===== config.mk =====
export PLATFORM = ihp-sg13g2
export DESIGN_NAME = muldiv_unit
export DESIGN_NICKNAME = d
export VERILOG_FILES = /design/src/rtl/muldiv_unit.sv
export SDC_FILE = /design/constraint.sdc
export NUM_CORES = 1
export LEC_CHECK = 0
export BUFFER_PORTS_ARGS = -buffer_cell sg13g2_buf_1
export CORE_MARGIN = 20
export CORE_UTILIZATION = 45
export DETAILED_ROUTE_END_ITERATION = 16
export MAX_ROUTING_LAYER = Metal4
export PLACE_DENSITY_LB_ADDON = 0.12
export SLEW_MARGIN = 15
export SYNTH_ARGS = -nofsm -noshare
export SYNTH_HDL_FRONTEND = slang
export SYNTH_SLANG_ARGS = --single-unit

===== constraint.sdc =====
create_clock -name clock -period 3.3 [get_ports clock]
set_clock_uncertainty 0.2 [all_clocks]
set_input_delay 0.825 -clock clock [delete_from_list [all_inputs] [get_ports clock]]
set_output_delay 0.825 -clock clock [all_outputs]
set_load 0.05 [all_outputs]

===== src/rtl/muldiv_unit.sv =====
// Iterative RV32M multiply/divide unit (MUL..REMU), one bit per clock, WIDTH parameterised.
// Latency: done pulses WIDTH+1 edges after the accept edge (1 edge on early-out when MULDIV_EARLY_OUT_EN is defined).
// Backpressure: none; start is only accepted in IDLE, ignored while busy, never queued.
module muldiv_unit #(
    parameter int WIDTH = 32
) (
    input  logic             clock,
    input  logic             reset_n,
    input  logic             start,
    input  logic [2:0]       funct3,
    input  logic [WIDTH-1:0] operand_a,
    input  logic [WIDTH-1:0] operand_b,
    output logic             busy,
    output logic             done,
    output logic [WIDTH-1:0] result
);

    localparam int CW = $clog2(WIDTH) + 1;

    typedef enum logic [1:0] {
        IDLE   = 2'd0,
        RUN    = 2'd1,
        FINISH = 2'd2
    } state_t;

    state_t           state;
    logic [2:0]       op;
    logic             a_neg;
    logic             b_neg;
    logic             b_zero;
    // Multiplicand (multiply) or divisor (divide), as a magnitude
    logic [WIDTH-1:0] opnd;
    // Multiply: high half of product. Divide: partial remainder (always < divisor, so WIDTH bits hold it).
    logic [WIDTH-1:0] acc;
    // Multiply: multiplier shifting out / product low half. Divide: dividend shifting out / quotient shifting in.
    logic [WIDTH-1:0] lo;
    logic [CW-1:0]    cnt;

    logic             a_sgn_in;
    logic             b_sgn_in;
    logic             a_neg_in;
    logic             b_neg_in;
    logic [WIDTH-1:0] a_mag_in;
    logic [WIDTH-1:0] b_mag_in;
    logic             early;

    logic [WIDTH:0]   mul_sum;
    logic [WIDTH:0]   div_shift;
    logic [WIDTH:0]   div_diff;

    logic [2*WIDTH-1:0] prod_fix;
    logic [WIDTH-1:0]   quo_fix;
    logic [WIDTH-1:0]   rem_fix;
    logic [WIDTH-1:0]   res_next;

    // Operand signedness and magnitudes for the request being offered
    always_comb begin
        a_sgn_in = (funct3 == 3'b001) || (funct3 == 3'b010) || (funct3 == 3'b100) || (funct3 == 3'b110);
        b_sgn_in = (funct3 == 3'b001) || (funct3 == 3'b100) || (funct3 == 3'b110);
        a_neg_in = a_sgn_in & operand_a[WIDTH-1];
        b_neg_in = b_sgn_in & operand_b[WIDTH-1];
        a_mag_in = a_neg_in ? -operand_a : operand_a;
        b_mag_in = b_neg_in ? -operand_b : operand_b;
    end

`ifdef MULDIV_EARLY_OUT_EN
    // Zero divisor, or a zero operand on a multiply, has a result known at accept time
    assign early = (operand_b == '0) || ((operand_a == '0) && !funct3[2]);
`else
    assign early = 1'b0;
`endif

    // One iteration step: shift-add for multiply, restoring subtract for divide
    always_comb begin
        mul_sum   = {1'b0, acc} + (lo[0] ? {1'b0, opnd} : {(WIDTH+1){1'b0}});
        div_shift = {acc, lo[WIDTH-1]};
        div_diff  = div_shift - {1'b0, opnd};
    end

    // Sign correction and result selection. The most-negative / -1 divide
    // needs no special case: magnitude 2^(WIDTH-1) negated wraps back to itself
    // and the remainder is zero. Divide-by-zero leaves the remainder equal to the
    // dividend magnitude, so only the quotient is forced.
    always_comb begin
        prod_fix = (a_neg ^ b_neg) ? -{acc, lo} : {acc, lo};
        quo_fix  = (a_neg ^ b_neg) ? -lo : lo;
        rem_fix  = a_neg ? -acc : acc;
        res_next = '0;
        case (op)
            3'b000:                 res_next = prod_fix[WIDTH-1:0];
            3'b001, 3'b010, 3'b011: res_next = prod_fix[2*WIDTH-1:WIDTH];
            3'b100, 3'b101:         res_next = b_zero ? {WIDTH{1'b1}} : quo_fix;
            default:                res_next = rem_fix;
        endcase
    end

    // Control FSM and datapath registers
    always_ff @(posedge clock) begin
        if (!reset_n) begin
            state  <= IDLE;
            op     <= '0;
            a_neg  <= 1'b0;
            b_neg  <= 1'b0;
            b_zero <= 1'b0;
            opnd   <= '0;
            acc    <= '0;
            lo     <= '0;
            cnt    <= '0;
            busy   <= 1'b0;
            done   <= 1'b0;
            result <= '0;
        end else begin
            done <= 1'b0;
            case (state)
                IDLE: begin
                    if (start) begin
                        op     <= funct3;
                        a_neg  <= a_neg_in;
                        b_neg  <= b_neg_in;
                        b_zero <= (operand_b == '0);
                        cnt    <= '0;
                        busy   <= 1'b1;
                        if (early) begin
                            // Remainder path must still see the dividend; products are zero
                            state <= FINISH;
                            opnd  <= b_mag_in;
                            acc   <= funct3[2] ? a_mag_in : '0;
                            lo    <= '0;
                        end else begin
                            state <= RUN;
                            opnd  <= funct3[2] ? b_mag_in : a_mag_in;
                            lo    <= funct3[2] ? a_mag_in : b_mag_in;
                            acc   <= '0;
                        end
                    end
                end
                RUN: begin
                    if (op[2]) begin
                        if (!div_diff[WIDTH]) begin
                            acc <= div_diff[WIDTH-1:0];
                            lo  <= {lo[WIDTH-2:0], 1'b1};
                        end else begin
                            acc <= div_shift[WIDTH-1:0];
                            lo  <= {lo[WIDTH-2:0], 1'b0};
                        end
                    end else begin
                        acc <= mul_sum[WIDTH:1];
                        lo  <= {mul_sum[0], lo[WIDTH-1:1]};
                    end
                    cnt <= cnt + 1'b1;
                    if (cnt == CW'(WIDTH-1)) begin
                        state <= FINISH;
                    end
                end
                FINISH: begin
                    result <= res_next;
                    done   <= 1'b1;
                    busy   <= 1'b0;
                    state  <= IDLE;
                end
                default: begin
                    state <= IDLE;
                    busy  <= 1'b0;
                end
            endcase
        end
    end

endmodule


===== ihp-sg13g2_excerpts/config.mk =====
# Some lines of ihp-sg13g2/config.mk
# A value set with ?= is a default, which the design's own settings replace.
export DONT_USE_CELLS += \
sg13g2_lgcp_1 \
sg13g2_sighold \
sg13g2_slgcp_1 \
sg13g2_dfrbp_2
export IO_PLACER_V ?= Metal2
export IO_PLACER_H ?= Metal3
export CORE_MARGIN ?= 17.5
export PLACE_DENSITY ?= 0.65
export MIN_ROUTING_LAYER    ?= Metal2
export MAX_ROUTING_LAYER    ?= Metal5

===== ihp-sg13g2_excerpts/tech.lef =====
# Some lines of ihp-sg13g2/lef/sg13g2_tech.lef
LAYER Metal1
  TYPE ROUTING ;
  DIRECTION HORIZONTAL ;
  PITCH 0.42 ;
  WIDTH 0.16 ;
END Metal1
LAYER Metal2
  TYPE ROUTING ;
  DIRECTION VERTICAL ;
  PITCH 0.48 ;
  WIDTH 0.20 ;
END Metal2
LAYER Metal3
  TYPE ROUTING ;
  DIRECTION HORIZONTAL ;
  PITCH 0.42 ;
  WIDTH 0.20 ;
END Metal3
LAYER Metal4
  TYPE ROUTING ;
  DIRECTION VERTICAL ;
  PITCH 0.48 ;
  WIDTH 0.20 ;
END Metal4
LAYER Metal5
  TYPE ROUTING ;
  DIRECTION HORIZONTAL ;
  PITCH 0.42 ;
  WIDTH 0.20 ;
END Metal5
# Some lines of ihp-sg13g2/lef/sg13g2_stdcell.lef
SITE CoreSite
  CLASS CORE ;
  SIZE 0.48 BY 3.78 ;
END CoreSite

===== ihp-sg13g2_excerpts/setRC.tcl =====
# Some lines of ihp-sg13g2/setRC.tcl
# kohm/um and pF/um, for estimates until the routed wires are extracted.
set_layer_rc -layer Metal2 -resistance 2.53519E-03 -capacitance 1.69121E-04
set_layer_rc -layer Metal3 -resistance 1.54329E-03 -capacitance 1.82832E-04
set_layer_rc -layer Metal4 -resistance 6.31424E-04 -capacitance 1.66454E-04
set_layer_rc -layer Metal5 -resistance 6.84051E-04 -capacitance 8.57431E-05
set_wire_rc -signal -resistance 2.07259E-03 -capacitance 1.73072E-04
set_wire_rc -clock -resistance 2.48603E-03 -capacitance 1.44812E-04

===== ihp-sg13g2_excerpts/cells.lib =====
/* An excerpt, not the whole library; the values are those that the flow read. Cells: for some kinds
   of gate, the type with the most total area after synthesis (run 1). Some cells of the worst setup
   path after layout (run 1) are included. Some of that path's arcs have their delay table, with
   only the index points near the path's slews and loads. Of an arc's conditions, only those that
   set its delay on the path are kept. Further tables are examples, with their first few index
   points only. Everything else is left out. */
/* ihp-sg13g2/lib/sg13g2_stdcell_typ_1p20V_25C.lib */
library (sg13g2_stdcell_typ_1p20V_25C) {
  delay_model : table_lookup;
  capacitive_load_unit (1,pf);
  leakage_power_unit : "1pW";
  time_unit : "1ns";
  voltage_unit : "1V";
  nom_temperature : 25;
  nom_voltage : 1.2;
  operating_conditions (sg13g2_stdcell_typ_1p20V_25C) {
    process : 1;
    temperature : 25;
    voltage : 1.2;
  }
  power_lut_template (POWER_7x7ds1) {
    variable_1 : input_transition_time;
    variable_2 : total_output_net_capacitance;
  }
  lu_table_template (TIMING_DELAY_7x7ds1) {
    variable_1 : input_net_transition;
    variable_2 : total_output_net_capacitance;
  }
  power_lut_template (passive_POWER_7x1ds1) {
    variable_1 : input_transition_time;
  }
  cell (sg13g2_a221oi_1) {
    area : 14.5152;
    pin (Y) {
      direction : "output";
      function : "!((A1*A2)+(B1*B2)+C1)";
      timing () {
        related_pin : "A2";
        timing_sense : negative_unate;
        timing_type : combinational;
        when : "(A1 * B1 * !B2 * !C1)";
        cell_rise (TIMING_DELAY_7x7ds1) {
          index_1 ("0.0966, 0.174");
          index_2 ("0.001, 0.0234, 0.039");
          values ( \
            "0.148888, 0.349803, 0.48724", \
            "0.16945, 0.373222, 0.510878" \
          );
        }
      }
    }
    pin (A1) {
      direction : "input";
      capacitance : 0.00296655;
    }
    pin (A2) {
      direction : "input";
      capacitance : 0.00300247;
    }
    pin (B1) {
      direction : "input";
      capacitance : 0.00292453;
    }
    pin (B2) {
      direction : "input";
      capacitance : 0.00302059;
    }
    pin (C1) {
      direction : "input";
      capacitance : 0.0028559;
    }
  }
  cell (sg13g2_buf_8) {
    area : 23.5872;
    pin (X) {
      direction : "output";
      function : "A";
      timing () {
        related_pin : "A";
        timing_sense : positive_unate;
        timing_type : combinational;
        cell_rise (TIMING_DELAY_7x7ds1) {
          index_1 ("0.174, 0.3294");
          index_2 ("0.001, 0.1872");
          values ( \
            "0.118276, 0.194256", \
            "0.153844, 0.234287" \
          );
        }
      }
    }
    pin (A) {
      direction : "input";
      capacitance : 0.00856578;
    }
  }
  cell (sg13g2_dfrbpq_1) {
    area : 48.9888;
    cell_leakage_power : 510.516;
    pin (Q) {
      direction : "output";
      function : "IQ";
    }
    pin (CLK) {
      direction : "input";
      capacitance : 0.00276968;
      internal_power () {
        rise_power (passive_POWER_7x1ds1) {
          index_1 ("0.0186, 0.0966, 0.174");
          values ( \
            "0.0110468, 0.0106605, 0.0106869" \
          );
        }
      }
    }
    pin (D) {
      direction : "input";
      capacitance : 0.00141962;
    }
    pin (RESET_B) {
      direction : "input";
      capacitance : 0.00508666;
    }
    ff (IQ,IQN) {
      clear : "RESET_B'";
      clocked_on : "CLK";
      next_state : "D";
    }
  }
  cell (sg13g2_nand4_1) {
    area : 10.8864;
    pin (Y) {
      direction : "output";
      function : "!(A*B*C*D)";
      timing () {
        related_pin : "C";
        timing_sense : negative_unate;
        timing_type : combinational;
        cell_rise (TIMING_DELAY_7x7ds1) {
          index_1 ("0.0186, 0.0966");
          index_2 ("0.001, 0.0234, 0.039");
          values ( \
            "0.0334166, 0.0978735, 0.141451", \
            "0.06469, 0.141592, 0.186053" \
          );
        }
      }
    }
    pin (A) {
      direction : "input";
      capacitance : 0.00287103;
    }
    pin (B) {
      direction : "input";
      capacitance : 0.00301034;
    }
    pin (C) {
      direction : "input";
      capacitance : 0.00302907;
    }
    pin (D) {
      direction : "input";
      capacitance : 0.00299934;
    }
  }
  cell (sg13g2_nor2_1) {
    area : 7.2576;
    cell_leakage_power : 82.9235;
    pin (Y) {
      direction : "output";
      function : "!(A+B)";
    }
    pin (A) {
      direction : "input";
      capacitance : 0.00304068;
    }
    pin (B) {
      direction : "input";
      capacitance : 0.00291906;
    }
  }
  cell (sg13g2_nor4_2) {
    area : 21.7728;
    pin (Y) {
      direction : "output";
      function : "!(A+B+C+D)";
      timing () {
        related_pin : "B";
        timing_sense : negative_unate;
        timing_type : combinational;
        cell_fall (TIMING_DELAY_7x7ds1) {
          index_1 ("0.0966, 0.174");
          index_2 ("0.001, 0.0468");
          values ( \
            "0.0602531, 0.130685", \
            "0.0791979, 0.167678" \
          );
        }
      }
    }
    pin (A) {
      direction : "input";
      capacitance : 0.00575888;
    }
    pin (B) {
      direction : "input";
      capacitance : 0.00571716;
    }
    pin (C) {
      direction : "input";
      capacitance : 0.00567206;
    }
    pin (D) {
      direction : "input";
      capacitance : 0.00553397;
    }
  }
  cell (sg13g2_o21ai_1) {
    area : 9.072;
    cell_leakage_power : 126.64;
    pin (Y) {
      direction : "output";
      function : "!((A1+A2)*B1)";
    }
    pin (A1) {
      direction : "input";
      capacitance : 0.00337155;
    }
    pin (A2) {
      direction : "input";
      capacitance : 0.0033406;
    }
    pin (B1) {
      direction : "input";
      capacitance : 0.00320963;
    }
  }
  cell (sg13g2_xnor2_1) {
    area : 14.5152;
    cell_leakage_power : 194.767;
    pin (Y) {
      direction : "output";
      function : "!(A^B)";
      internal_power () {
        related_pin : "B";
        rise_power (POWER_7x7ds1) {
          index_1 ("0.0186, 0.0966, 0.174");
          index_2 ("0.001, 0.0234");
          values ( \
            "0.00795466, 0.0079216", \
            "0.00761747, 0.00777512", \
            "0.00762305, 0.00778906" \
          );
        }
      }
    }
    pin (A) {
      direction : "input";
      capacitance : 0.00562179;
    }
    pin (B) {
      direction : "input";
      capacitance : 0.00508831;
    }
  }
}

== Word-level counts from Yosys, hierarchy flattened ==
Cells that the tools add are included.
Word-level totals
  input port bits: 70
  register bits: 144
Operators by class
  muxes and demuxes: 26
  bitwise logic cells: 4
  eq/ne operators: 14
  $add $sub $neg: 8
  reduce and logical (&&, ||, !) cells: 15
Operator list (number)
  32-bit two-way mux: 13
  32-bit negator: 4
  32-bit case mux with 2 select lines: 2
  32-bit case mux with 3 select lines: 1
  64-bit two-way mux: 1
  64-bit negator: 1
  32-bit by 32-bit adder with 33-bit output: 1
  33-bit by 32-bit subtractor with 33-bit output: 1
  32-bit zero test: 1
  3-bit equality test, second input constant: 4
  6-bit case mux with 2 select lines: 1
  3-bit by 2-bit equality test with 1-bit output, second input constant: 3
  2-bit AND reduction: 4
  6-bit by 1-bit adder with 6-bit output, second input constant: 1
  3-bit by 1-bit equality test with 1-bit output, second input constant: 2
  6-bit by 5-bit equality test with 1-bit output, second input constant: 1
  6-bit two-way mux: 1
  1-bit logical OR: 5
  2-bit two-way mux: 2
  2-bit inequality test, second input constant: 2
  2-bit case mux with 2 select lines: 1
  3-bit zero test: 1
  1-bit two-way mux: 3
  3-bit OR reduction: 1
  9 further kinds: 10

== Longest topological paths before layout ==
Gate-level depths: netlist (run 1).
  depth in word-level cells: 9
  mapped depth: 21
  depth with buffers taken out: 15

== Worst setup path before layout (run 1) ==
OpenSTA, ideal clock, no wires.
  kind: input -> register
  start: input operand_b[1]
  end: register opnd[30]
  path slack: -8 ps
  cell stages on the path: 20
  data arrival time: 2991 ps
  cell sequence: buf_2 -> nor4_1 -> and4_1 -> buf_1 -> and4_1 -> buf_1 -> nand3b_1 -> buf_2 -> nor4_1 -> nand4_1 -> nor3_1 -> nand2b_1 -> buf_2 -> nor3_1 -> nor2_1 -> xnor2_1 -> nand2_1 -> o21ai_1 -> o21ai_1 -> and2_1
Between the ends
  word-level cells in the longest chain between the ends: 3
RTL lines
  start: declaration: RTL line 12  | input logic [WIDTH-1:0] operand_b,
  32-bit negator: RTL line 63  | b_mag_in = b_neg_in ? -operand_b : operand_b;
  32-bit two-way mux: RTL line 63
  32-bit two-way mux: RTL line 131  | opnd <= funct3[2] ? b_mag_in : a_mag_in;
  end signal: assignment: RTL line 126  | opnd <= b_mag_in;
  end signal: assignment: RTL line 131
  end: declaration: RTL line 32  | logic [WIDTH-1:0] opnd;
Every way passes these cells.
A chain may end at the register's enable or synchronous reset.

== Worst setup path in the final report (run 1) ==
  start: register lo[31]
  end: register acc[17]
Between the ends
  word-level cells in the longest chain between the ends: 4
RTL lines
  start: declaration: RTL line 36  | logic [WIDTH-1:0] lo;
  start signal: assignment: RTL line 132  | lo <= funct3[2] ? a_mag_in : b_mag_in;
  start signal: assignment: RTL line 141  | lo <= {lo[WIDTH-2:0], 1'b1};
  start signal: assignment: RTL line 144  | lo <= {lo[WIDTH-2:0], 1'b0};
  33-bit by 32-bit subtractor with 33-bit output: RTL line 77  | div_diff = div_shift - {1'b0, opnd};
  32-bit two-way mux: RTL line 139  | if (!div_diff[WIDTH]) begin
  32-bit two-way mux: RTL line 138  | if (op[2]) begin
  32-bit case mux with 2 select lines: RTL line 114  | case (state)
  end signal: assignment: RTL line 140  | acc <= div_diff[WIDTH-1:0];
  end signal: assignment: RTL line 143  | acc <= div_shift[WIDTH-1:0];
  end signal: assignment: RTL line 147  | acc <= mul_sum[WIDTH:1];
  end: declaration: RTL line 34  | logic [WIDTH-1:0] acc;
Every way passes these cells.

== Use of the excerpt's cells after synthesis (run 1) ==
Instances and area
  dfrbpq_1: number 144, area of all instances 7054.4 um^2
  xnor2_1: number 200, area of all instances 2903.0 um^2
  o21ai_1: number 265, area of all instances 2404.1 um^2
  nor2_1: number 295, area of all instances 2141.0 um^2
  a221oi_1: number 65, area of all instances 943.5 um^2
  nand4_1: number 19, area of all instances 206.8 um^2
  buf_8: number 8, area of all instances 188.7 um^2
  nor4_2: number 6, area of all instances 130.6 um^2
  types not in the excerpt (29): number 1341, area of all instances 12546.1 um^2
  all cells: number 2343, area of all instances 28518.3 um^2

== Worst setup path after layout (run 1), arc by arc ==
Loads are pin plus wire capacitance. Wire resistance can move a delay away from a plain table lookup.
Start of the path
  kind: register -> register
  launch clock arrival: 0.3805 ns
Arcs
  dfrbpq_2: pins CLK -> Q, edge in and out rise -> fall, input wire delay 0.0000 ns, input slew 0.0256 ns, load capacitance 0.0306 pF, arc delay 0.2098 ns
  nand2b_1: pins A_N -> Y, edge in and out fall -> fall, input wire delay 0.0013 ns, input slew 0.0597 ns, load capacitance 0.0043 pF, arc delay 0.0938 ns
  a221oi_1: pins B1 -> Y, edge in and out fall -> rise, input wire delay 0.0000 ns, input slew 0.0446 ns, load capacitance 0.0122 pF, arc delay 0.2052 ns
  nor3_1: pins C -> Y, edge in and out rise -> fall, input wire delay 0.0002 ns, input slew 0.2120 ns, load capacitance 0.0043 pF, arc delay 0.0787 ns
  or4_1: pins A -> X, edge in and out fall -> fall, input wire delay 0.0000 ns, input slew 0.0556 ns, load capacitance 0.0099 pF, arc delay 0.2333 ns
  a221oi_1: pins B2 -> Y, edge in and out fall -> rise, input wire delay 0.0001 ns, input slew 0.0625 ns, load capacitance 0.0105 pF, arc delay 0.2090 ns
  buf_8: pins A -> X, edge in and out rise -> rise, input wire delay 0.0001 ns, input slew 0.1938 ns, load capacitance 0.0346 pF, arc delay 0.1362 ns
  a221oi_1: pins B2 -> Y, edge in and out rise -> fall, input wire delay 0.0018 ns, input slew 0.0376 ns, load capacitance 0.0096 pF, arc delay 0.0940 ns
  a221oi_1: pins B2 -> Y, edge in and out fall -> rise, input wire delay 0.0001 ns, input slew 0.1280 ns, load capacitance 0.0082 pF, arc delay 0.2099 ns
  buf_2: pins A -> X, edge in and out rise -> rise, input wire delay 0.0001 ns, input slew 0.1702 ns, load capacitance 0.0122 pF, arc delay 0.1343 ns
  nand3_1: pins B -> Y, edge in and out rise -> fall, input wire delay 0.0001 ns, input slew 0.0414 ns, load capacitance 0.0124 pF, arc delay 0.1308 ns
  a221oi_1: pins A2 -> Y, edge in and out fall -> rise, input wire delay 0.0002 ns, input slew 0.1434 ns, load capacitance 0.0062 pF, arc delay 0.2084 ns
  nor4_2: pins B -> Y, edge in and out rise -> fall, input wire delay 0.0000 ns, input slew 0.1520 ns, load capacitance 0.0085 pF, arc delay 0.0874 ns
  o21ai_1: pins A1 -> Y, edge in and out fall -> rise, input wire delay 0.0001 ns, input slew 0.0551 ns, load capacitance 0.0093 pF, arc delay 0.1390 ns
  xnor2_1: pins A -> Y, edge in and out rise -> fall, input wire delay 0.0001 ns, input slew 0.1247 ns, load capacitance 0.0125 pF, arc delay 0.1394 ns
  buf_8: pins A -> X, edge in and out fall -> fall, input wire delay 0.0001 ns, input slew 0.0968 ns, load capacitance 0.0921 pF, arc delay 0.1311 ns
  or4_2: pins C -> X, edge in and out fall -> fall, input wire delay 0.0027 ns, input slew 0.0514 ns, load capacitance 0.0043 pF, arc delay 0.2302 ns
  a21o_2: pins A1 -> X, edge in and out fall -> fall, input wire delay 0.0000 ns, input slew 0.0602 ns, load capacitance 0.0053 pF, arc delay 0.1397 ns
  nand4_1: pins C -> Y, edge in and out fall -> rise, input wire delay 0.0000 ns, input slew 0.0342 ns, load capacitance 0.0021 pF, arc delay 0.0428 ns
At the end point
  data arrival time: 3.2408 ns
  required time: 3.3669 ns
  path slack: 0.1261 ns

==> flow_summary.json, run 1 <==
{
  "drive_above_1_share": 0.0381,
  "hp-class": "register to register",
  "p_sw_w": 0.00149,
  "clock-sinks": 144,
  "timing.fmax_mhz": 315,
  "nets": 2730,
  "drc": 0,
  "reg2reg_to": "acc[17]",
  "peakVddDrop_v": 0.00911,
  "use_metal4": 0.00663,
  "via_per_inst": 6.26,
  "power_frac_comb": 0.204,
  "clkPwrFrac": 0.364,
  "drt-pass1-iter-count": 4,
  "syn_area_um2": 28500,
  "rrSetupSlack_ns": 0.13,
  "clk_path_buf_depth": 3,
  "die_area_um2": 85100,
  "pwr-share-seq": 0.432,
  "clk_latency_ns": 0.39,
  "violations": "max-fanout violations",
  "relSlewSlack": 0.753,
  "yosysSeqAreaShare": 0.247,
  "worstPathCellList": "nand2b_1 > a221oi_1 > nor3_1 > or4_1 > a221oi_1 > buf_8 > a221oi_1 > a221oi_1 > buf_2 > nand3_1 > a221oi_1 > nor4_2 > o21ai_1 > xnor2_1 > buf_8 > or4_2 > a21o_2 > nand4_1",
  "syn2layout_area_growth_pct": 12.3,
  "die_h_um": 292,
  "cts.htree.levels": 5,
  "outcome": "complete, but fails checks",
  "port_buffers": 103,
  "io_pins": 104,
  "grt_usage": 0.154,
  "grt_pass1_wl_um": 111000,
  "end_kind": "register",
  "p_int_w": 0.00440,
  "wl_per_cell_um": 27.2,
  "grt_pass1_vias": 16380,
  "setup_viol": 0,
  "ant_nets": 0,
  "antenna_found_initial": 0,
  "place_congestion": 0.664,
  "cts_made_buffers": 49,
  "drtIter0Drc": 1213,
  "fin_crit_sh": 0.962,
  "grt_max_degree": 17,
  "rows": 65,
  "r2r_start": "lo[31]",
  "rsz0062_at_grt": "true",
  "hold_buffers": 0,
  "p_sw_frac": 0.252,
  "power_density_nw_per_um2": 184,
  "synth_cell_types": 37,
  "critical-path-max-stage-delay_ns": 0.23,
  "stdcell_count": 2674,
  "cts-root-buf": "buf_8",
  "finalMaxSlewViolations": 0,
  "syn_area_per_cell_um2": 12.2,
  "grt-ovfl-total": 0,
  "p_leak_nw": 1980,
  "crit_family": "compound AO/OA/AOI/OAI gates",
  "taps": 0,
  "ys.flop_type": "dfrbpq_1",
  "max_cap_violations": 0,
  "ys_warn_count": 1,
  "min_to": "a_neg",
  "die_w_um": 292,
  "ys_ff_latch": 144,
  "drv_fanout": 1,
  "via_count": 16742,
  "synth_cells": 2343,
  "hpwl_um": 60100,
  "critPathLaunchType": "register",
  "totalWireLength_um": 72800,
  "start_util": 0.462,
  "hold_violations": 0,
  "min_period_ns": 3.17,
  "use_metal2": 0.266,
  "tritoncts": "built",
  "tightest_slew_ns": 0.619,
  "hold_depth": 2,
  "grt_use_metal3": 0.182,
  "grt-busiest-layer": "Metal2",
  "crit_required_ns": 3.37,
  "crit_fanout": 8,
  "placed_cells": 2584,
  "core_um2": 61800,
  "p_total_w": 0.00589,
  "setup.worst_path.class": "register to register",
  "holdCritStartpoint": "a_neg",
  "critPathBufInv": 3,
  "crit_arrival_ns": 3.24,
  "slowest_stage": "or4_1",
  "path_common_cell": "a221oi_1",
  "rr_worst_depth": 18,
  "diodes": 0,
  "clk_pin_slew_ns": 0.03,
  "final_cell_mix": "buf_1, nor2_1, o21ai_1",
  "final_common_cell": "buf_1"
}
-- state kept, by name, indices dropped and copies added (netlist names) --
name    cells
result     32
busy        1
b_neg       1
done        1
a_neg       1
op          3
cnt         6
opnd       32
lo         32
acc        32
state       2
b_zero      1
-- kinds of logic after synthesis --
logic type / synth area share
XOR/XNOR: 0.135
AND/OR/NAND/NOR: 0.258
flip-flops: 0.247
buffers and inverters: 0.104
multiplexers: 0.0458
other: 0.000254
AO/OA/AOI/OAI: 0.209
-- power by group through the flow --
stage	combinational [W]	clock (W)	sequential, W
after floorplan	0.000900	0	0.00250
after global placement	0.00113	0	0.00256
after detailed placement	0.00114	0	0.00256
after CTS	0.00115	0.00216	0.00254
final	0.00120	0.00214	0.00254
after global routing	0.00132	0.00225	0.00255
-- cell usage after synthesis, types with 14 or more instances --
cell type / number / share of area
nor2_1: 295 / 0.075
inv_1: 75 / 0.014
buf_1: 254 / 0.065
a22oi_1: 60 / 0.023
or2_1: 23 / 0.0073
nor3_1: 79 / 0.025
o21ai_1: 265 / 0.084
nor2b_1: 33 / 0.010
nor4_1: 21 / 0.0080
mux2_1: 72 / 0.046
dfrbpq_1: 144 / 0.25
nand4_1: 19 / 0.0073
a21o_1: 17 / 0.0076
and2_1: 38 / 0.012
or4_1: 14 / 0.0071
a221oi_1: 65 / 0.033
xnor2_1: 200 / 0.10
nand2b_1: 56 / 0.018
nand2_1: 213 / 0.054
nand3_1: 47 / 0.015
a21oi_1: 191 / 0.061
buf_2: 40 / 0.013
xor2_1: 65 / 0.033
-- what timing repair did --
action / CTS / global route
resized for setup: 0 / 18
setup endpoints to repair: 0 / 49
setup buffers: 0 / 25
-- worst reg2reg max path, stage delays in order, from the launching register on --
cell and delay, ns:
dfrbpq_2 0.21, nand2b_1 0.10, a221oi_1 0.21, nor3_1 0.08, or4_1 0.23, a221oi_1 0.21
buf_8 0.14, a221oi_1 0.10, a221oi_1 0.21, buf_2 0.13, nand3_1 0.13, a221oi_1 0.21
nor4_2 0.09, o21ai_1 0.14, xnor2_1 0.14, buf_8 0.13, or4_2 0.23, a21o_2 0.14
nand4_1 0.04
-- final cells by class --
type                    instances  area [µm²]
clock buffers                  49        1500
tie cells                     144        1050
clock inverters                16        87.1
fillers                      3789       29800
inverters                      75         408
repair buffers                435        3380
multi-input cells            1811       18500
flip-flops and latches        144        7060
-- how the worst max path moves through the flow --
stage / start / endpoint / depth (start not counted)
after floorplan: operand_b[1] / opnd[30] / 20
after global placement: operand_a[1] / lo[30] / 16
after detailed placement: operand_a[1] / lo[30] / 16
after CTS: lo[31] / acc[16] / 18
after global routing: opnd[11] / acc[25] / 26
final: lo[31] / acc[17] / 18
-- metal layers --
metal	wire length, µm	up-vias	share of wire
Metal2	35600	7658	0.49
Metal3	33100	593	0.45
Metal4	4050	0	0.056
Metal5	0	-	0
Metal1	-	8491	-
-- per-stage QoR --
step	cell area [µm²]	setup WS, ns	utilization	TNS [ns]	hold WS [ns]
after floorplan	29600	0.00839	-	0	0.0973
after global placement	30100	0.0731	0.487	0	0.0872
after detailed placement	30100	-0.00648	0.487	-0.00648	0.0891
after CTS	31700	0.0868	0.513	0	0.0959
after global routing	32000	-0.0436	0.518	-0.285	0.118
final	32000	0.126	0.518	0	0.0953
(Power assumes the default switching activity.)
==> run 2: changes to the inputs <==
Settings changed: ABC_AREA set to 1.
==> run 2 against run 1 <==
Net effect: the flow finishes with violations (max-fanout violations, negative setup slack); combinational power up 52%; clock-buffer cell count unchanged; final area up 6.6%; area after synthesis down 12%; global-route usage up 2.4 points; synthesized cell count down 6.1%; worst hold slack worse by 0.012 ns; first-iteration DRC count up 6.1%; sequential power about the same; sequential share of layout area down 1.3 points; largest cell class unchanged; clock power about the same.
==> flow_summary.json, run 2 <==
{
  "diodes": 0,
  "via_per_inst": 5.82,
  "hold_buffers": 0,
  "crit_required_ns": 3.35,
  "placed_cells": 2759,
  "cp-startpoint": "lo[0]",
  "die_w_um": 276,
  "hp-class": "register to register",
  "holdCritStartpoint": "cnt[2]",
  "drtIter0Drc": 1287,
  "relSlewSlack": 0.793,
  "synth_most_common_cell": "nand2_1",
  "end_kind": "register",
  "drv_fanout": 1,
  "totalWireLength_um": 75800,
  "fin_crit_sh": 1.26,
  "rr_worst_depth": 44,
  "timing.fmax_mhz": 241,
  "peakVddDrop_v": 0.00658,
  "synth_cells": 2199,
  "drive_above_1_share": 0.116,
  "rsz0062_at_grt": "true",
  "fin_util": 0.629,
  "rrSetupSlack_ns": -0.85,
  "syn_area_per_cell_um2": 11.4,
  "grt_pass1_vias": 17336,
  "ys_ff_latch": 144,
  "setup.worst_path.class": "register to register",
  "p_leak_nw": 1440,
  "hpwl_um": 57700,
  "ys_top_cells_by_count": "nand2_1, nor2_1, a21oi_1",
  "outcome": "complete, but fails checks",
  "clk_path_buf_depth": 3,
  "grt-ovfl-total": 0,
  "clk_pin_slew_ns": 0.03,
  "io_pins": 104,
  "min_to": "cnt[2]",
  "synth_top_cell_by_area": "dfrbpq_1",
  "p_total_w": 0.00653,
  "fill_cells": 3022,
  "synth_area_leaders": "dfrbpq_1, nand2_1, a21oi_1, o21ai_1, nor2_1",
  "clock-sinks": 144,
  "slowest_stage": "nand3b_1",
  "place_congestion": 0.652,
  "finalMaxSlewViolations": 0,
  "reg2reg_to": "result[9]",
  "wl_per_cell_um": 24.5,
  "clk_latency_ns": 0.38,
  "hold_depth": 2,
  "core_um2": 54200,
  "grt_pass1_wl_um": 116000,
  "tightest_slew_ns": 0.518,
  "syn2layout_area_growth_pct": 36.6,
  "port_buffers": 103,
  "die_h_um": 276,
  "start_util": 0.461,
  "r2r_start": "lo[0]",
  "ys.flop_type": "dfrbpq_1",
  "critical-path-max-stage-delay_ns": 0.25,
  "rows": 61,
  "stdcell_area_um2": 34100,
  "critPathLaunchType": "register",
  "max_cap_violations": 0,
  "drt-pass1-iter-count": 5,
  "grt_max_degree": 17,
  "final_common_cell": "buf_1",
  "tritoncts": "built",
  "path_common_cell": "buf_1",
  "min_period_ns": 4.15,
  "drc": 0,
  "antenna_found_initial": 0,
  "yosysTopAreaCellShare": 0.282,
  "crit_fanout": 2,
  "nets": 3144,
  "grt_usage": 0.178,
  "hold_violations": 0,
  "setup_viol": 85,
  "ant_nets": 0,
  "stdcell_count": 3088,
  "cts-root-buf": "buf_8",
  "final_cell_mix": "buf_1, nand2_1, o21ai_1",
  "die_area_um2": 76000,
  "setup_slack_ns": -0.849,
  "yosysSeqAreaShare": 0.282,
  "placed_area_um2": 29400,
  "ys_warn_count": 1,
  "violations": "max-fanout violations, negative setup slack",
  "taps": 0,
  "cts_made_buffers": 49,
  "synth_cell_types": 35,
  "power_density_nw_per_um2": 191,
  "via_count": 17987,
  "cts.htree.levels": 5,
  "crit_arrival_ns": 4.20,
  "syn_area_um2": 25000
}
## run 2: cell count changes after synthesis, moves of 33 or more
cell	previous run	this run
nand2_1	213	348
inv_1	75	205
xnor2_1	200	83
buf_1	254	161
nand3_1	47	138
mux2_1	72	0
a21oi_1	191	248
o21ai_1	265	211
nor2_1	295	251
a22oi_1	60	21
buf_2	40	2
and2_1	38	5
## run 2: worst max-delay path, delay by kind of cell (launching register included)
family / cells / cell delay [ns]
DFF: 1 / 0.23
AOI/OAI and AO/OA: 2 / 0.33
buffers and inverters: 34 / 2.35
and+or+nand+nor: 8 / 0.90
## run 2: power breakdown
group | switching [W] | internal (W) | total (W)
Combinational | 0.00111 | 0.000715 | 0.00182
Sequential | 0.0000671 | 0.00249 | 0.00256
Clock | 0.000695 | 0.00145 | 0.00215
Total | 0.00187 | 0.00466 | 0.00653
## run 2: cell families after synthesis
| kind of cell | after synthesis | synth area share |
|---|---|---|
| buf+inv | 383 | 0.101 |
| flops | 144 | 0.282 |
| simple gates | 994 | 0.327 |
| other cells | 1 | 0.000291 |
| compound gates | 559 | 0.221 |
| xor+xnor | 118 | 0.0686 |
## run 2: how the worst max path moves through the flow
stage | to | slack [ns] | depth (start not counted)
3_3_place_gp | lo[30] | -0.79 | 41
2_1_floorplan | lo[30] | -0.55 | 41
6_report | result[9] | -0.85 | 44
5_1_grt | result[29] | -1.15 | 47
4_1_cts | result[9] | -0.44 | 46
3_5_place_dp | lo[30] | -0.92 | 41
## run 2: final cells by class
type,count,area [µm²],share of cell area
multi-input combinational,1671,16100,0.473
clock buffer,49,1500,0.0441
tie,144,1050,0.0306
sequential,144,7060,0.207
clock inverter,16,87.1,0.00255
inverter,216,1320,0.0387
timing repair buffer,848,6980,0.204
## run 2: metrics by stage
stage | setup slack [ns] | hold WS, ns | TNS [ns]
2_1_floorplan | -0.554 | 0.0614 | -7.21
3_3_place_gp | -0.791 | 0.0719 | -30.71
3_5_place_dp | -0.918 | 0.0819 | -36.68
4_1_cts | -0.441 | 0.0890 | -17.73
5_1_grt | -1.15 | 0.108 | -57.95
6_report | -0.849 | 0.0834 | -35.35
## run 2: timing repair
action	CTS	global route
setup buffers	287	104
gates resized for setup	78	170
pin swaps	39	103
endpoints found under the setup margin	81	96
## run 2: routing by layer
layer / GRT usage / up-vias / wire, µm / share of wire
Metal5: - / - / 0 / 0
Metal3: 0.217 / 823 / 35300 / 0.47
Metal4: 0.00720 / 0 / 5250 / 0.069
Metal2: 0.298 / 8113 / 35300 / 0.47
Metal1: - / 9051 / - / -
==> run 3: changes to the inputs <==
Settings changed: ABC_AREA 1 to not set, PLACE_DENSITY_LB_ADDON 0.12 to not set.
==> run 3 against run 2 <==
Net effect: flip-flop and latch count did not move; cell count down 14%; clock-buffer cell count stayed put; non-clock buffer count shrank 437; the run ends with max-fanout violations unresolved.
==> flow_summary.json, run 3 (synthesis results as in run 1) <==
{
  "p_sw_w": 0.00148,
  "crit_arrival_ns": 3.24,
  "p_sw_frac": 0.253,
  "placed_cells": 2570,
  "tritoncts": "built",
  "place_congestion": 0.679,
  "drtIter0Drc": 1010,
  "cts-root-buf": "buf_8",
  "drc": 0,
  "cts.htree.levels": 5,
  "grt_use_metal3": 0.177,
  "p_leak_nw": 1990,
  "diodes": 0,
  "cp-endpoint": "acc[3]",
  "hp-class": "register to register",
  "max_cap_violations": 0,
  "drive_above_1_share": 0.0366,
  "hpwl_um": 58300,
  "violations": "max-fanout violations",
  "syn2layout_area_growth_pct": 11.4,
  "final_cell_mix": "buf_1, nor2_1, o21ai_1",
  "drv_fanout": 1,
  "final_common_cell": "buf_1",
  "die_area_um2": 85100,
  "nets": 2706,
  "end_kind": "register",
  "start_util": 0.462,
  "totalWireLength_um": 71300,
  "die_h_um": 292,
  "grt_pass1_vias": 16386,
  "reg2reg_to": "acc[3]",
  "whs_ns": 0.103,
  "cp-startpoint": "lo[31]",
  "grt-ovfl-total": 0,
  "via_count": 16672,
  "wl_per_cell_um": 26.9,
  "taps": 0,
  "grt_max_degree": 17,
  "port_buffers": 103,
  "clk_pin_slew_ns": 0.03,
  "via_per_inst": 6.29,
  "fin_crit_sh": 0.972,
  "path_common_cell": "a221oi_1",
  "rsz0062_at_grt": "true",
  "crit_required_ns": 3.33,
  "hold_buffers": 0,
  "worstPathCellList": "nand2b_1 > a221oi_1 > nor3_1 > or4_1 > a221oi_1 > buf_2 > a221oi_1 > a221oi_1 > buf_2 > nand3_1 > a221oi_1 > nor4_2 > o21ai_1 > xnor2_1 > buf_8 > nand3_1 > xnor2_1 > o21ai_1",
  "power_density_nw_per_um2": 184,
  "cts_made_buffers": 49,
  "pwr-share-seq": 0.434,
  "die_w_um": 292,
  "tightest_slew_ns": 0.652,
  "io_pins": 104,
  "use_metal2": 0.258,
  "rows": 65,
  "timing.fmax_mhz": 312,
  "setup.worst_path.class": "register to register",
  "grt_pass1_wl_um": 109000,
  "min_period_ns": 3.21,
  "use_metal4": 0.00516,
  "grt-busiest-layer": "Metal2",
  "finalMaxSlewViolations": 0,
  "stdcell_count": 2650,
  "relSlewSlack": 0.740,
  "critPathLaunchType": "register",
  "place_ws_ns": 0.0211,
  "power_frac_comb": 0.201,
  "antenna_found_initial": 0,
  "clock-sinks": 144,
  "outcome": "complete, but fails checks",
  "crit_fanout": 4,
  "p_int_w": 0.00438,
  "critical-path-max-stage-delay_ns": 0.22,
  "r2r_start": "lo[31]",
  "core_um2": 61800,
  "clkPwrFrac": 0.366,
  "grt_usage": 0.149,
  "drt-pass1-iter-count": 5,
  "ant_nets": 0,
  "hold_violations": 0,
  "setup_viol": 0,
  "clk_latency_ns": 0.38,
  "setup_slack_ns": 0.0920,
  "rr_worst_depth": 18,
  "peakVddDrop_v": 0.00312,
  "clk_path_buf_depth": 3,
  "slowest_stage": "or4_1",
  "setup_tns_ns": 0,
  "rrSetupSlack_ns": 0.09
}
## run 3: cell types whose count changed in the layout (fill, tap and decap cells not counted), moves of 33 or more
cell	before	now
a21oi_2	50	2
a22oi_1	21	60
inv_1	195	91
buf_1	782	387
nand2_1	277	210
and2_1	5	38
nand3_1	138	47
nor2_1	210	293
nor2_2	59	3
mux2_1	0	72
xnor2_1	83	200
o21ai_1	211	265
nand2_2	81	4
## run 3: layer usage
layer,vias to the layer above,wire length [µm]
Metal1,8443,-
Metal2,7643,34800
Metal3,586,32400
Metal4,0,4130
Metal5,-,0
## run 3: layout make-up
cell class | count | area [µm²]
clock buffer | 49 | 1500
clock inverter | 16 | 87.1
fill | 3776 | 30000
inverter | 75 | 408
multi-input combinational | 1811 | 18500
sequential | 144 | 7060
tie | 144 | 1050
timing repair buffer | 411 | 3130
## run 3: critical path: cells and delay by family (launching register included)
| kind | cells | cell delay, ns |
|---|---|---|
| flip-flops | 1 | 0.21 |
| XOR/XNOR | 2 | 0.32 |
| buffers and inverters | 3 | 0.42 |
| AO/OA/AOI/OAI | 7 | 1.17 |
| AND/OR/NAND/NOR | 6 | 0.71 |
## run 3: how the worst min path moves through the flow
stage | startpoint | end | slack (ns) | depth (start not counted)
final | a_neg | a_neg | 0.10 | 2
after global placement | a_neg | a_neg | 0.09 | 2
after detailed placement | a_neg | a_neg | 0.09 | 2
after floorplan | b_zero | b_zero | 0.1 | 2
after global routing | a_neg | a_neg | 0.12 | 2
after CTS | a_neg | a_neg | 0.10 | 2
## run 3: power groups by stage
| stage | logic [W] | clock network (W) | registers [W] |
|---|---|---|---|
| floorplan | 0.000900 | 0 | 0.00250 |
| global route | 0.00129 | 0.00224 | 0.00255 |
| CTS | 0.00114 | 0.00215 | 0.00254 |
| detailed placement | 0.00114 | 0 | 0.00256 |
| finish | 0.00118 | 0.00214 | 0.00254 |
| global placement | 0.00112 | 0 | 0.00256 |
## run 3: per-stage QoR
step	total power (W)	utilization	area, µm²
final	0.00586	0.514	31800
after global routing	0.00608	0.514	31800
after CTS	0.00584	0.511	31600
after detailed placement	0.00370	0.485	30000
after global placement	0.00368	0.485	30000
after floorplan	0.00340	-	29600
## run 3: repair_timing
action | in CTS | in global routing
endpoints found under the setup margin | 0 | 56
setup buffers | 0 | 15
gates resized for setup | 0 | 17
